[config.mk]
export PLATFORM = ihp-sg13g2
export DESIGN_NAME = machine_run_ctrl
export DESIGN_NICKNAME = d
export VERILOG_FILES = /design/src/rtl/machine_run_ctrl.sv
export SDC_FILE = /design/constraint.sdc
export NUM_CORES = 1
export LEC_CHECK = 0
export BUFFER_PORTS_ARGS = -buffer_cell sg13g2_buf_2
export CAP_MARGIN = 20
export CORE_MARGIN = 17
export CORE_UTILIZATION = 51
export CTS_BUF_LIST = sg13g2_buf_4 sg13g2_buf_8 sg13g2_buf_16
export DETAILED_ROUTE_END_ITERATION = 8
export PLACE_DENSITY = 0.79
export SETUP_SLACK_MARGIN = 0.02
export SLEW_MARGIN = 30
export SYNTH_ARGS = -nofsm -noshare
export SYNTH_HDL_FRONTEND = slang
export SYNTH_SLANG_ARGS = --single-unit
[constraint.sdc]
create_clock -name clk -period 1.1 [get_ports clk]
set_input_delay 0.165 -clock clk [delete_from_list [all_inputs] [get_ports clk]]
set_output_delay 0.165 -clock clk [all_outputs]
set_load 0.02 [all_outputs]
[src/rtl/machine_run_ctrl.sv]
`default_nettype none
// ============================================================================
//  Module      : machine_run_ctrl
//  Description : CPU run controller. Sequences a CPU reset, then runs the CPU
//                freely, for a fixed burst of cycles, or halted, and counts
//                the executed CPU cycles. The counter saturates.
//                Optional breakpoint: define MACHINE_RUN_CTRL_BREAK_EN.
//  Revision    : 1.0 - initial release
// ============================================================================
module machine_run_ctrl #(
  parameter int CYCLE_W    = 16,
  parameter int BURST_W    = 8,
  parameter int RST_CYCLES = 3
) (
  input  logic               clk,
  input  logic               reset,
  input  logic               start_reset,
  input  logic               cmd_valid,
  output logic               cmd_ready,
  input  logic [1:0]         cmd_op,
  input  logic [BURST_W-1:0] cmd_count,
  input  logic               cpu_halt,
  output logic               cpu_ce,
  output logic               cpu_reset,
  output logic [CYCLE_W-1:0] cycle_count,
  output logic [2:0]         state,
  output logic               done
`ifdef MACHINE_RUN_CTRL_BREAK_EN
  ,
  input  logic               break_en,
  input  logic [CYCLE_W-1:0] break_cycle,
  output logic               break_hit
`endif
);

  localparam logic [7:0] c_rst_cycles = 8'(RST_CYCLES);
  localparam logic [1:0] c_op_halt    = 2'b00;
  localparam logic [1:0] c_op_run     = 2'b01;
  localparam logic [1:0] c_op_step    = 2'b10;
  localparam logic [1:0] c_op_burst   = 2'b11;

  typedef enum logic [2:0] {
    ST_IDLE   = 3'd0,
    ST_CPURST = 3'd1,
    ST_RUN    = 3'd2,
    ST_BURST  = 3'd3,
    ST_HALTED = 3'd4
  } state_t;

  state_t             r_state, w_next;
  logic [BURST_W-1:0] r_rem, w_rem;
  logic [7:0]         r_hold, w_hold;
  logic [CYCLE_W-1:0] r_cycle_count;
  logic               r_done, r_cpu_reset, r_cmd_ready;
  logic               w_done, w_clr, w_accept, w_run_like, w_break;
`ifdef MACHINE_RUN_CTRL_BREAK_EN
  logic               r_break_hit, w_bh_set, w_bh_clr;
`endif

  assign w_run_like  = (r_state == ST_RUN) || (r_state == ST_BURST);
`ifdef MACHINE_RUN_CTRL_BREAK_EN
  // Breakpoint fires before the matching cycle executes.
  assign w_break     = break_en && (r_cycle_count == break_cycle);
  assign break_hit   = r_break_hit;
`else
  assign w_break     = 1'b0;
`endif
  assign cpu_ce      = w_run_like && !cpu_halt && !w_break;
  assign w_accept    = cmd_valid && r_cmd_ready;
  assign state       = r_state;
  assign cycle_count = r_cycle_count;
  assign done        = r_done;
  assign cpu_reset   = r_cpu_reset;
  assign cmd_ready   = r_cmd_ready;

  // Next-state, burst length, reset-hold and completion decisions.
  always_comb begin
    w_next = r_state;
    w_rem  = r_rem;
    w_hold = r_hold;
    w_done = 1'b0;
    w_clr  = 1'b0;
`ifdef MACHINE_RUN_CTRL_BREAK_EN
    w_bh_set = 1'b0;
    w_bh_clr = 1'b0;
`endif
    if (start_reset) begin
      // Reset request overrides everything, including an active burst.
      w_next = ST_CPURST;
      w_hold = c_rst_cycles;
      w_rem  = '0;
      w_clr  = 1'b1;
`ifdef MACHINE_RUN_CTRL_BREAK_EN
      w_bh_clr = 1'b1;
`endif
    end else begin
      case (r_state)
        ST_CPURST: begin
          w_clr = 1'b1;
          w_rem = '0;
`ifdef MACHINE_RUN_CTRL_BREAK_EN
          w_bh_clr = 1'b1;
`endif
          if (r_hold <= 8'd1) w_next = ST_IDLE;
          else                w_hold = r_hold - 8'd1;
        end
        ST_IDLE: begin
          if (w_accept) begin
`ifdef MACHINE_RUN_CTRL_BREAK_EN
            w_bh_clr = 1'b1;
`endif
            case (cmd_op)
              c_op_run:  w_next = ST_RUN;
              c_op_step: begin
                w_next = ST_BURST;
                w_rem  = BURST_W'(1);
              end
              c_op_burst: begin
                if (cmd_count != '0) begin
                  w_next = ST_BURST;
                  w_rem  = cmd_count;
                end else begin
                  // Zero-length burst completes immediately.
                  w_done = 1'b1;
                end
              end
              default: ;
            endcase
          end
        end
        ST_RUN: begin
          if (cpu_halt) begin
            w_next = ST_HALTED;
            w_done = 1'b1;
          end else if (w_break) begin
            w_next = ST_IDLE;
            w_done = 1'b1;
`ifdef MACHINE_RUN_CTRL_BREAK_EN
            w_bh_set = 1'b1;
`endif
          end else if (w_accept) begin
            // Only HALT matters while running; other commands are dropped.
            if (cmd_op == c_op_halt) w_next = ST_IDLE;
          end
        end
        ST_BURST: begin
          if (cpu_halt) begin
            w_next = ST_HALTED;
            w_done = 1'b1;
            w_rem  = '0;
          end else if (w_break) begin
            w_next = ST_IDLE;
            w_done = 1'b1;
            w_rem  = '0;
`ifdef MACHINE_RUN_CTRL_BREAK_EN
            w_bh_set = 1'b1;
`endif
          end else if (r_rem <= BURST_W'(1)) begin
            w_next = ST_IDLE;
            w_done = 1'b1;
            w_rem  = '0;
          end else begin
            w_rem = r_rem - BURST_W'(1);
          end
        end
        ST_HALTED: ;
        default: begin
          // Illegal encodings recover through a full CPU reset.
          w_next = ST_CPURST;
          w_hold = c_rst_cycles;
          w_rem  = '0;
          w_clr  = 1'b1;
        end
      endcase
    end
  end

  // State, counters and registered outputs.
  always_ff @(posedge clk or negedge reset) begin
    if (!reset) begin
      r_state       <= ST_CPURST;
      r_rem         <= '0;
      r_hold        <= c_rst_cycles;
      r_cycle_count <= '0;
      r_done        <= 1'b0;
      r_cpu_reset   <= 1'b1;
      r_cmd_ready   <= 1'b0;
`ifdef MACHINE_RUN_CTRL_BREAK_EN
      r_break_hit   <= 1'b0;
`endif
    end else begin
      r_state     <= w_next;
      r_rem       <= w_rem;
      r_hold      <= w_hold;
      r_done      <= w_done;
      r_cpu_reset <= (w_next == ST_CPURST);
      r_cmd_ready <= (w_next == ST_IDLE) || (w_next == ST_RUN);
      if (w_clr)
        r_cycle_count <= '0;
      else if (cpu_ce && (r_cycle_count != {CYCLE_W{1'b1}}))
        r_cycle_count <= r_cycle_count + CYCLE_W'(1);
`ifdef MACHINE_RUN_CTRL_BREAK_EN
      if (w_bh_set)      r_break_hit <= 1'b1;
      else if (w_bh_clr) r_break_hit <= 1'b0;
`endif
    end
  end

endmodule
`default_nettype wire

==> results_dict.tcl, run 1 <==
set metrics [dict create \
    clock_sinks 38 \
    preCtsSetupSlack_ns -0.0875 \
    die-area_um2 15000 \
    drv.max_cap_violation_count 0 \
    die-height_um 122 \
    yosys_warnings 1 \
    avgViaCountPerCell 6.18 \
    register_area_share_after_synthesis_pct 46.6 \
    floorplan.io_pins 38 \
    drt-initial-drc-count 166 \
    total_power_mw 3.85 \
    ys_top_cells_by_count "38 x sg13g2_dfrbpq_1, 32 x sg13g2_o21ai_1, 24 x sg13g2_a21oi_1" \
    die_w_um 122 \
    rows 22 \
    grt_pass1_wl_um 14700 \
    tap_cells 0 \
    drt_wl_total_um 9310 \
    max_clock_freq_mhz 851 \
    grt_setup_unrepaired "true" \
    post_route_cells_drive_above_1_share_pct 26.6 \
    cp-end-kind "flop" \
    post_route_skew_ns 0.00871 \
    hp-class "in2reg" \
    yosys-top-cells-area "sg13g2_dfrbpq_1 47%, sg13g2_o21ai_1 7.3%, sg13g2_a21oi_1 5.5%" \
    first_global_vias 2398 \
    crit_required_ns 1.18 \
    power-per-cell-area_nw_per_um2 708 \
    timing.final.max_slew_violations 0 \
    routed_metal3_length_um 3540 \
    numPlacedInstances 362 \
    final_instance_count_excl_fillers 398 \
    groute.usage.overall_pct 8.49 \
    synth_ff_type "sg13g2_dfrbpq_1" \
    drv_fanout 0 \
    yosys.cell_count.top_type "sg13g2_dfrbpq_1" \
    final_nets 408 \
    yosys.area.top_type_share_pct 46.6 \
    placeableCoreArea_um2 7300 \
    fin_util_pct 74.3 \
    initial_antenna_violation_count 0 \
    vias 2460 \
    initial_utilization_pct 54.6 \
    tightest_slew_ns 0.277 \
    post_synth_num_cell_types 28 \
    maximum_number_of_pins_on_one_net_before_global_route_repair 9 \
    vdd_ir_drop_max_mv 8.03 \
    maxSlewHeadroom_pct 89.0 \
    setup.worst_path.class "reg2reg" \
    routabilityCongestion 0.522 \
    clock_path_buffers 2 \
    cts.htree.levels 3 \
    first_pass_iteration_count_of_the_detailed_router 4 \
    cts_tree "done" \
    failed_checks "setup timing" \
    syn_area_per_cell_um2 15.0 \
    wl_metal2_um 5150 \
    fin_crit_sh_pct 107 \
    dr_wl_cell_um 23.4 \
    cts_hold_buf 0 \
    postSynthNetCount 282 \
    cts_buffers 9 \
    p_leak_nw 152 \
    worst_setup_hold_path_clk_slew_ns 0.05 \
    result_of_the_run "finished with violations" \
    post-route-min-period_ns 1.18 \
    critPathArrivalTime_ns 1.26 \
    startpoint_type "flop" \
    grt-ovfl-total 0 \
    synth.cell_area_um2 3990 \
    final.setup.worst_slack_ns -0.0754 \
    final_sum_of_negative_setup_slack_ns -0.818 \
    setup_violators_final 24 \
    finalHoldViolCount 0 \
    areaGrowthSynthToFinish_pct 36.0 \
    port_buffers 37 \
    wl_metal4_um 619 \
    drt_drc_violations_left 0 \
    synth.ff_latch_count 38 \
    antenna-diode-count 0 \
    synthDominantAreaCellType "sg13g2_dfrbpq_1" \
    root_buffer "sg13g2_buf_4" \
    syn-instance-count 267 \
    ant_nets 0 \
    dpl.hpwl_um 6740 \
    clk-insertion-delay-late_ns 0.23 \
    critical_path_peak_fanout 4 \
]
-- power by group --
group / switching (mW) / internal, mW / total (mW)
Combinational: 0.592 / 0.427 / 1.02
Sequential: 0.0867 / 2.07 / 2.16
Clock: 0.346 / 0.319 / 0.665
-- flip-flops by register name, indices dropped and copies added, names as in the netlist --
signal / flops
cmd_ready: 1
cpu_reset: 1
cycle_count: 16
done: 1
r_hold: 8
r_rem: 8
state: 3
-- routing by layer --
metal | vias to the layer above | part of all wire, % | track usage (%)
Metal1 | 1244 | - | -
Metal2 | 1131 | 55 | 24.4
Metal3 | 85 | 38 | 11.2
Metal4 | 0 | 6.7 | 0.247
Metal5 | - | 0 | 0
-- per-stage QoR --
step           hold WS (ns)  area (µm²)
2_1_floorplan         0.257        4030
3_3_place_gp          0.267        4830
3_5_place_dp          0.269        4830
4_1_cts               0.136        5270
5_1_grt               0.135        5430
6_report              0.138        5430
-- timing repair --
| action | CTS | global route |
|---|---|---|
| setup endpoints to repair | 21 | 36 |
| setup buffers | 18 | 5 |
| endpoints found under the hold margin | 0 | 0 |
| pin swaps | 24 | 30 |
| gates resized for setup | 18 | 28 |
-- final cells by class --
cell class              instances  area (µm²)
fillers                       332        1880
flip-flops and latches         38        1880
multi-input cells             204        2120
inverters                      17         105
repair buffers                123        1150
clock buffers                   9         131
clock inverters                 7        38.1
-- cell families after synthesis --
| logic type | after synthesis | synth area share (%) |
|---|---|---|
| simple gates | 129 | 30.4 |
| buf+inv | 25 | 3.77 |
| flops | 38 | 46.6 |
| compound gates | 68 | 16.7 |
| xor+xnor | 7 | 2.55 |
-- worst max-delay path: stages, from the launching register on --
cell and delay [ns]:
sg13g2_dfrbpq_2 0.20, sg13g2_buf_8 0.08, sg13g2_nor2b_2 0.08, sg13g2_buf_1 0.09, sg13g2_nand3_1 0.11, sg13g2_buf_1 0.11
sg13g2_nor4_2 0.11, sg13g2_o21ai_1 0.09, sg13g2_a221oi_1 0.17
-- path summary, 6_finish.rpt --
kind / from / end / slack (ns) / depth (start not counted)
setup / recovery: state[2] / r_rem[2] / -0.08 / 8
hold / removal: cmd_count[7] / r_rem[7] / 0.14 / 3
setup reg to reg: state[2] / r_rem[2] / -0.08 / 8
hold reg to reg: r_hold[7] / r_hold[7] / 0.28 / 1
max in group asynchronous: reset / done / 0.60 / 2
min in group asynchronous: reset / r_hold[1] / 0.18 / 1
-- cells in the final DEF, fill, tap and decap left out, types with 2 or more instances in the layout --
master            n
sg13g2_a21o_1     5
sg13g2_a21oi_1   16
sg13g2_a21oi_2    9
sg13g2_a221oi_1   4
sg13g2_a22oi_1    2
sg13g2_and2_1    11
sg13g2_and3_1     4
sg13g2_and4_1     2
sg13g2_buf_1     65
sg13g2_buf_2     45
sg13g2_buf_4     13
sg13g2_buf_8      9
sg13g2_dfrbpq_1  28
sg13g2_dfrbpq_2  10
sg13g2_inv_1     21
sg13g2_inv_4      2
sg13g2_nand2_1   13
sg13g2_nand2_2    2
sg13g2_nand2b_1   3
sg13g2_nand3_1   13
sg13g2_nand4_1    7
sg13g2_nor2_1    21
sg13g2_nor2b_1    6
sg13g2_nor2b_2    3
sg13g2_nor3_1    12
sg13g2_nor3_2     4
sg13g2_nor4_1     8
sg13g2_nor4_2     6
sg13g2_o21ai_1   32
sg13g2_or2_1      5
sg13g2_or3_1      5
sg13g2_xnor2_1    4
sg13g2_xor2_1     3
Power figures use the tool's default switching activity.
==> run 2: changes to the inputs <==
--- a/config.mk
+++ b/config.mk
@@ -6,12 +6,12 @@
 export NUM_CORES = 1
 export LEC_CHECK = 0
 export BUFFER_PORTS_ARGS = -buffer_cell sg13g2_buf_2
-export CAP_MARGIN = 20
 export CORE_MARGIN = 17
 export CORE_UTILIZATION = 51
 export CTS_BUF_LIST = sg13g2_buf_4 sg13g2_buf_8 sg13g2_buf_16
 export DETAILED_ROUTE_END_ITERATION = 8
 export PLACE_DENSITY = 0.79
+export REMOVE_ABC_BUFFERS = 1
 export SETUP_SLACK_MARGIN = 0.02
 export SLEW_MARGIN = 30
 export SYNTH_ARGS = -nofsm -noshare
==> results_dict.tcl, run 2 (same netlist as run 1, synthesis figures left out) <==
set metrics [dict create \
    drt-initial-drc-count 90 \
    port_buffers 37 \
    worstReg2RegEnd "r_rem[2]" \
    setup.worst_path.class "reg2reg" \
    r2r_setup_slack_ns -0.09 \
    drt_wl_total_um 9060 \
    cts_buffers 9 \
    cp-end-kind "flop" \
    holdCritStartpoint "cmd_count[7]" \
    r2r_cells 8 \
    post_route_cells_drive_above_1_share_pct 26.5 \
    groute.usage.overall_pct 7.98 \
    maximum_number_of_pins_on_one_net_before_global_route_repair 9 \
    tap_cells 0 \
    layout_common_cells "62 x sg13g2_buf_1, 52 x sg13g2_buf_2, 36 x sg13g2_dfrbpq_1" \
    timing.final.max_slew_violations 0 \
    worst_setup_hold_path_clk_slew_ns 0.04 \
    drv_fanout 0 \
    hold-path-endpoint "r_rem[7]" \
    finalHoldViolCount 0 \
    critical_path_peak_fanout 4 \
    startpoint_type "flop" \
    die-area_um2 15000 \
    post-route-min-period_ns 1.19 \
    floorplan.io_pins 38 \
    critPathArrivalTime_ns 1.28 \
    num-fill-cells 324 \
    initial_utilization_pct 54.6 \
    setup_violators_final 12 \
    dr_wl_cell_um 22.9 \
    wl_metal4_um 607 \
    failed_checks "setup timing" \
    vias 2487 \
    layout_commonest_cell "sg13g2_buf_1" \
    drt_drc_violations_left 0 \
    regToRegStartpoint "state[1]" \
    preCtsSetupSlack_ns -0.119 \
    cts_tree "done" \
    first_pass_iteration_count_of_the_detailed_router 4 \
    p_leak_nw 153 \
    result_of_the_run "finished with violations" \
    die-height_um 122 \
    cts_hold_buf 0 \
    post_route_hold_slack_ns 0.133 \
    vdd_ir_drop_max_mv 7.46 \
    total_power_mw 3.84 \
    largest_reg_flops 16 \
    routabilityCongestion 0.519 \
    wl_metal2_um 4400 \
    hold_depth 3 \
    cts.htree.levels 3 \
    areaGrowthSynthToFinish_pct 36.6 \
    ant_nets 0 \
    place_area_um2 4800 \
    rows 22 \
    crit_required_ns 1.18 \
    dpl.hpwl_um 6370 \
    antenna-diode-count 0 \
    initial_antenna_violation_count 0 \
    final.setup.worst_slack_ns -0.0929 \
    grt_pass1_wl_um 14000 \
    drv.max_cap_violation_count 0 \
    grt-ovfl-total 0 \
    first_global_vias 2388 \
    grt_setup_unrepaired "true" \
    clk-insertion-delay-late_ns 0.23 \
    max_clock_freq_mhz 838 \
    fin_crit_sh_pct 108 \
    post_route_skew_ns 0.00622 \
    clock_sinks 38 \
    hp-class "in2reg" \
    final_nets 411 \
    avgViaCountPerCell 6.28 \
    root_buffer "sg13g2_buf_4" \
    power-per-cell-area_nw_per_um2 704 \
    maxSlewHeadroom_pct 89.3 \
    routed_metal3_length_um 4050 \
    die_w_um 122 \
    clock_path_buffers 2 \
    tightest_slew_ns 0.268 \
    final_cell_area_um2 5450 \
    placeableCoreArea_um2 7300 \
]
## run 2: cell types whose count changed in the layout (fill, tap and decap cells not counted), moves of 3 or more
cell	before	now
sg13g2_a21oi_1	16	19
sg13g2_a21oi_2	9	6
sg13g2_buf_1	65	62
sg13g2_buf_2	45	52
sg13g2_dfrbpq_1	28	36
sg13g2_dfrbpq_2	10	2
sg13g2_inv_1	21	18
sg13g2_nor3_1	12	8
sg13g2_nor3_2	4	8
## run 2: stage by stage
step	cells	util, %	setup TNS (ns)
3_3_place_gp	362	65.8	-0.112
6_report	396	74.7	-0.501
4_1_cts	385	69.5	-0.367
5_1_grt	396	74.7	-2.35
3_5_place_dp	362	65.8	-0.935
2_1_floorplan	259	-	-1.83
## run 2: per-layer routing
metal | GRT usage [%] | up-vias | part of all wire (%)
Metal1 | - | 1251 | -
Metal2 | 19.8 | 1116 | 49
Metal3 | 13.0 | 118 | 45
Metal4 | 0 | 2 | 6.7
Metal5 | 0 | - | 0.022
## run 2: repair_timing
action                     in CTS  in global routing
setup buffers                  13                 13
setup endpoints to repair      33                 37
pin swaps                      15                 38
cloned                          0                  0
gates resized for setup        11                 43
## run 2: worst max-delay path by stage
stage | from | endpoint
after floorplan | state[1] | r_rem[2]
after global placement | state[1] | r_rem[7]
after detailed placement | cycle_count[3] | cycle_count[14]
after CTS | cycle_count[2] | cycle_count[12]
after global routing | state[1] | r_rem[2]
final | state[1] | r_rem[2]
## run 2: layout make-up
| type | instances | area (µm²) | area share (%) |
|---|---|---|---|
| inverters | 17 | 94.3 | 1.73 |
| flip-flops and latches | 38 | 1870 | 34.2 |
| repair buffers | 126 | 1200 | 22.0 |
| clock buffers | 9 | 131 | 2.40 |
| clock inverters | 2 | 10.9 | 0.200 |
| multi-input cells | 204 | 2150 | 39.5 |
## run 2: power breakdown
group / internal [mW] / switching, mW
clock: 0.305 / 0.306
combinational: 0.458 / 0.611
sequential: 2.07 / 0.0835
## run 2: critical path, stage by stage (launching register included)
cell             delay (ns)
sg13g2_dfrbpq_2        0.21
sg13g2_buf_8           0.08
sg13g2_buf_16          0.07
sg13g2_nor2_2          0.06
sg13g2_nor2b_2         0.12
sg13g2_a21o_1          0.17
sg13g2_buf_2           0.11
sg13g2_o21ai_1         0.07
sg13g2_a221oi_1        0.16
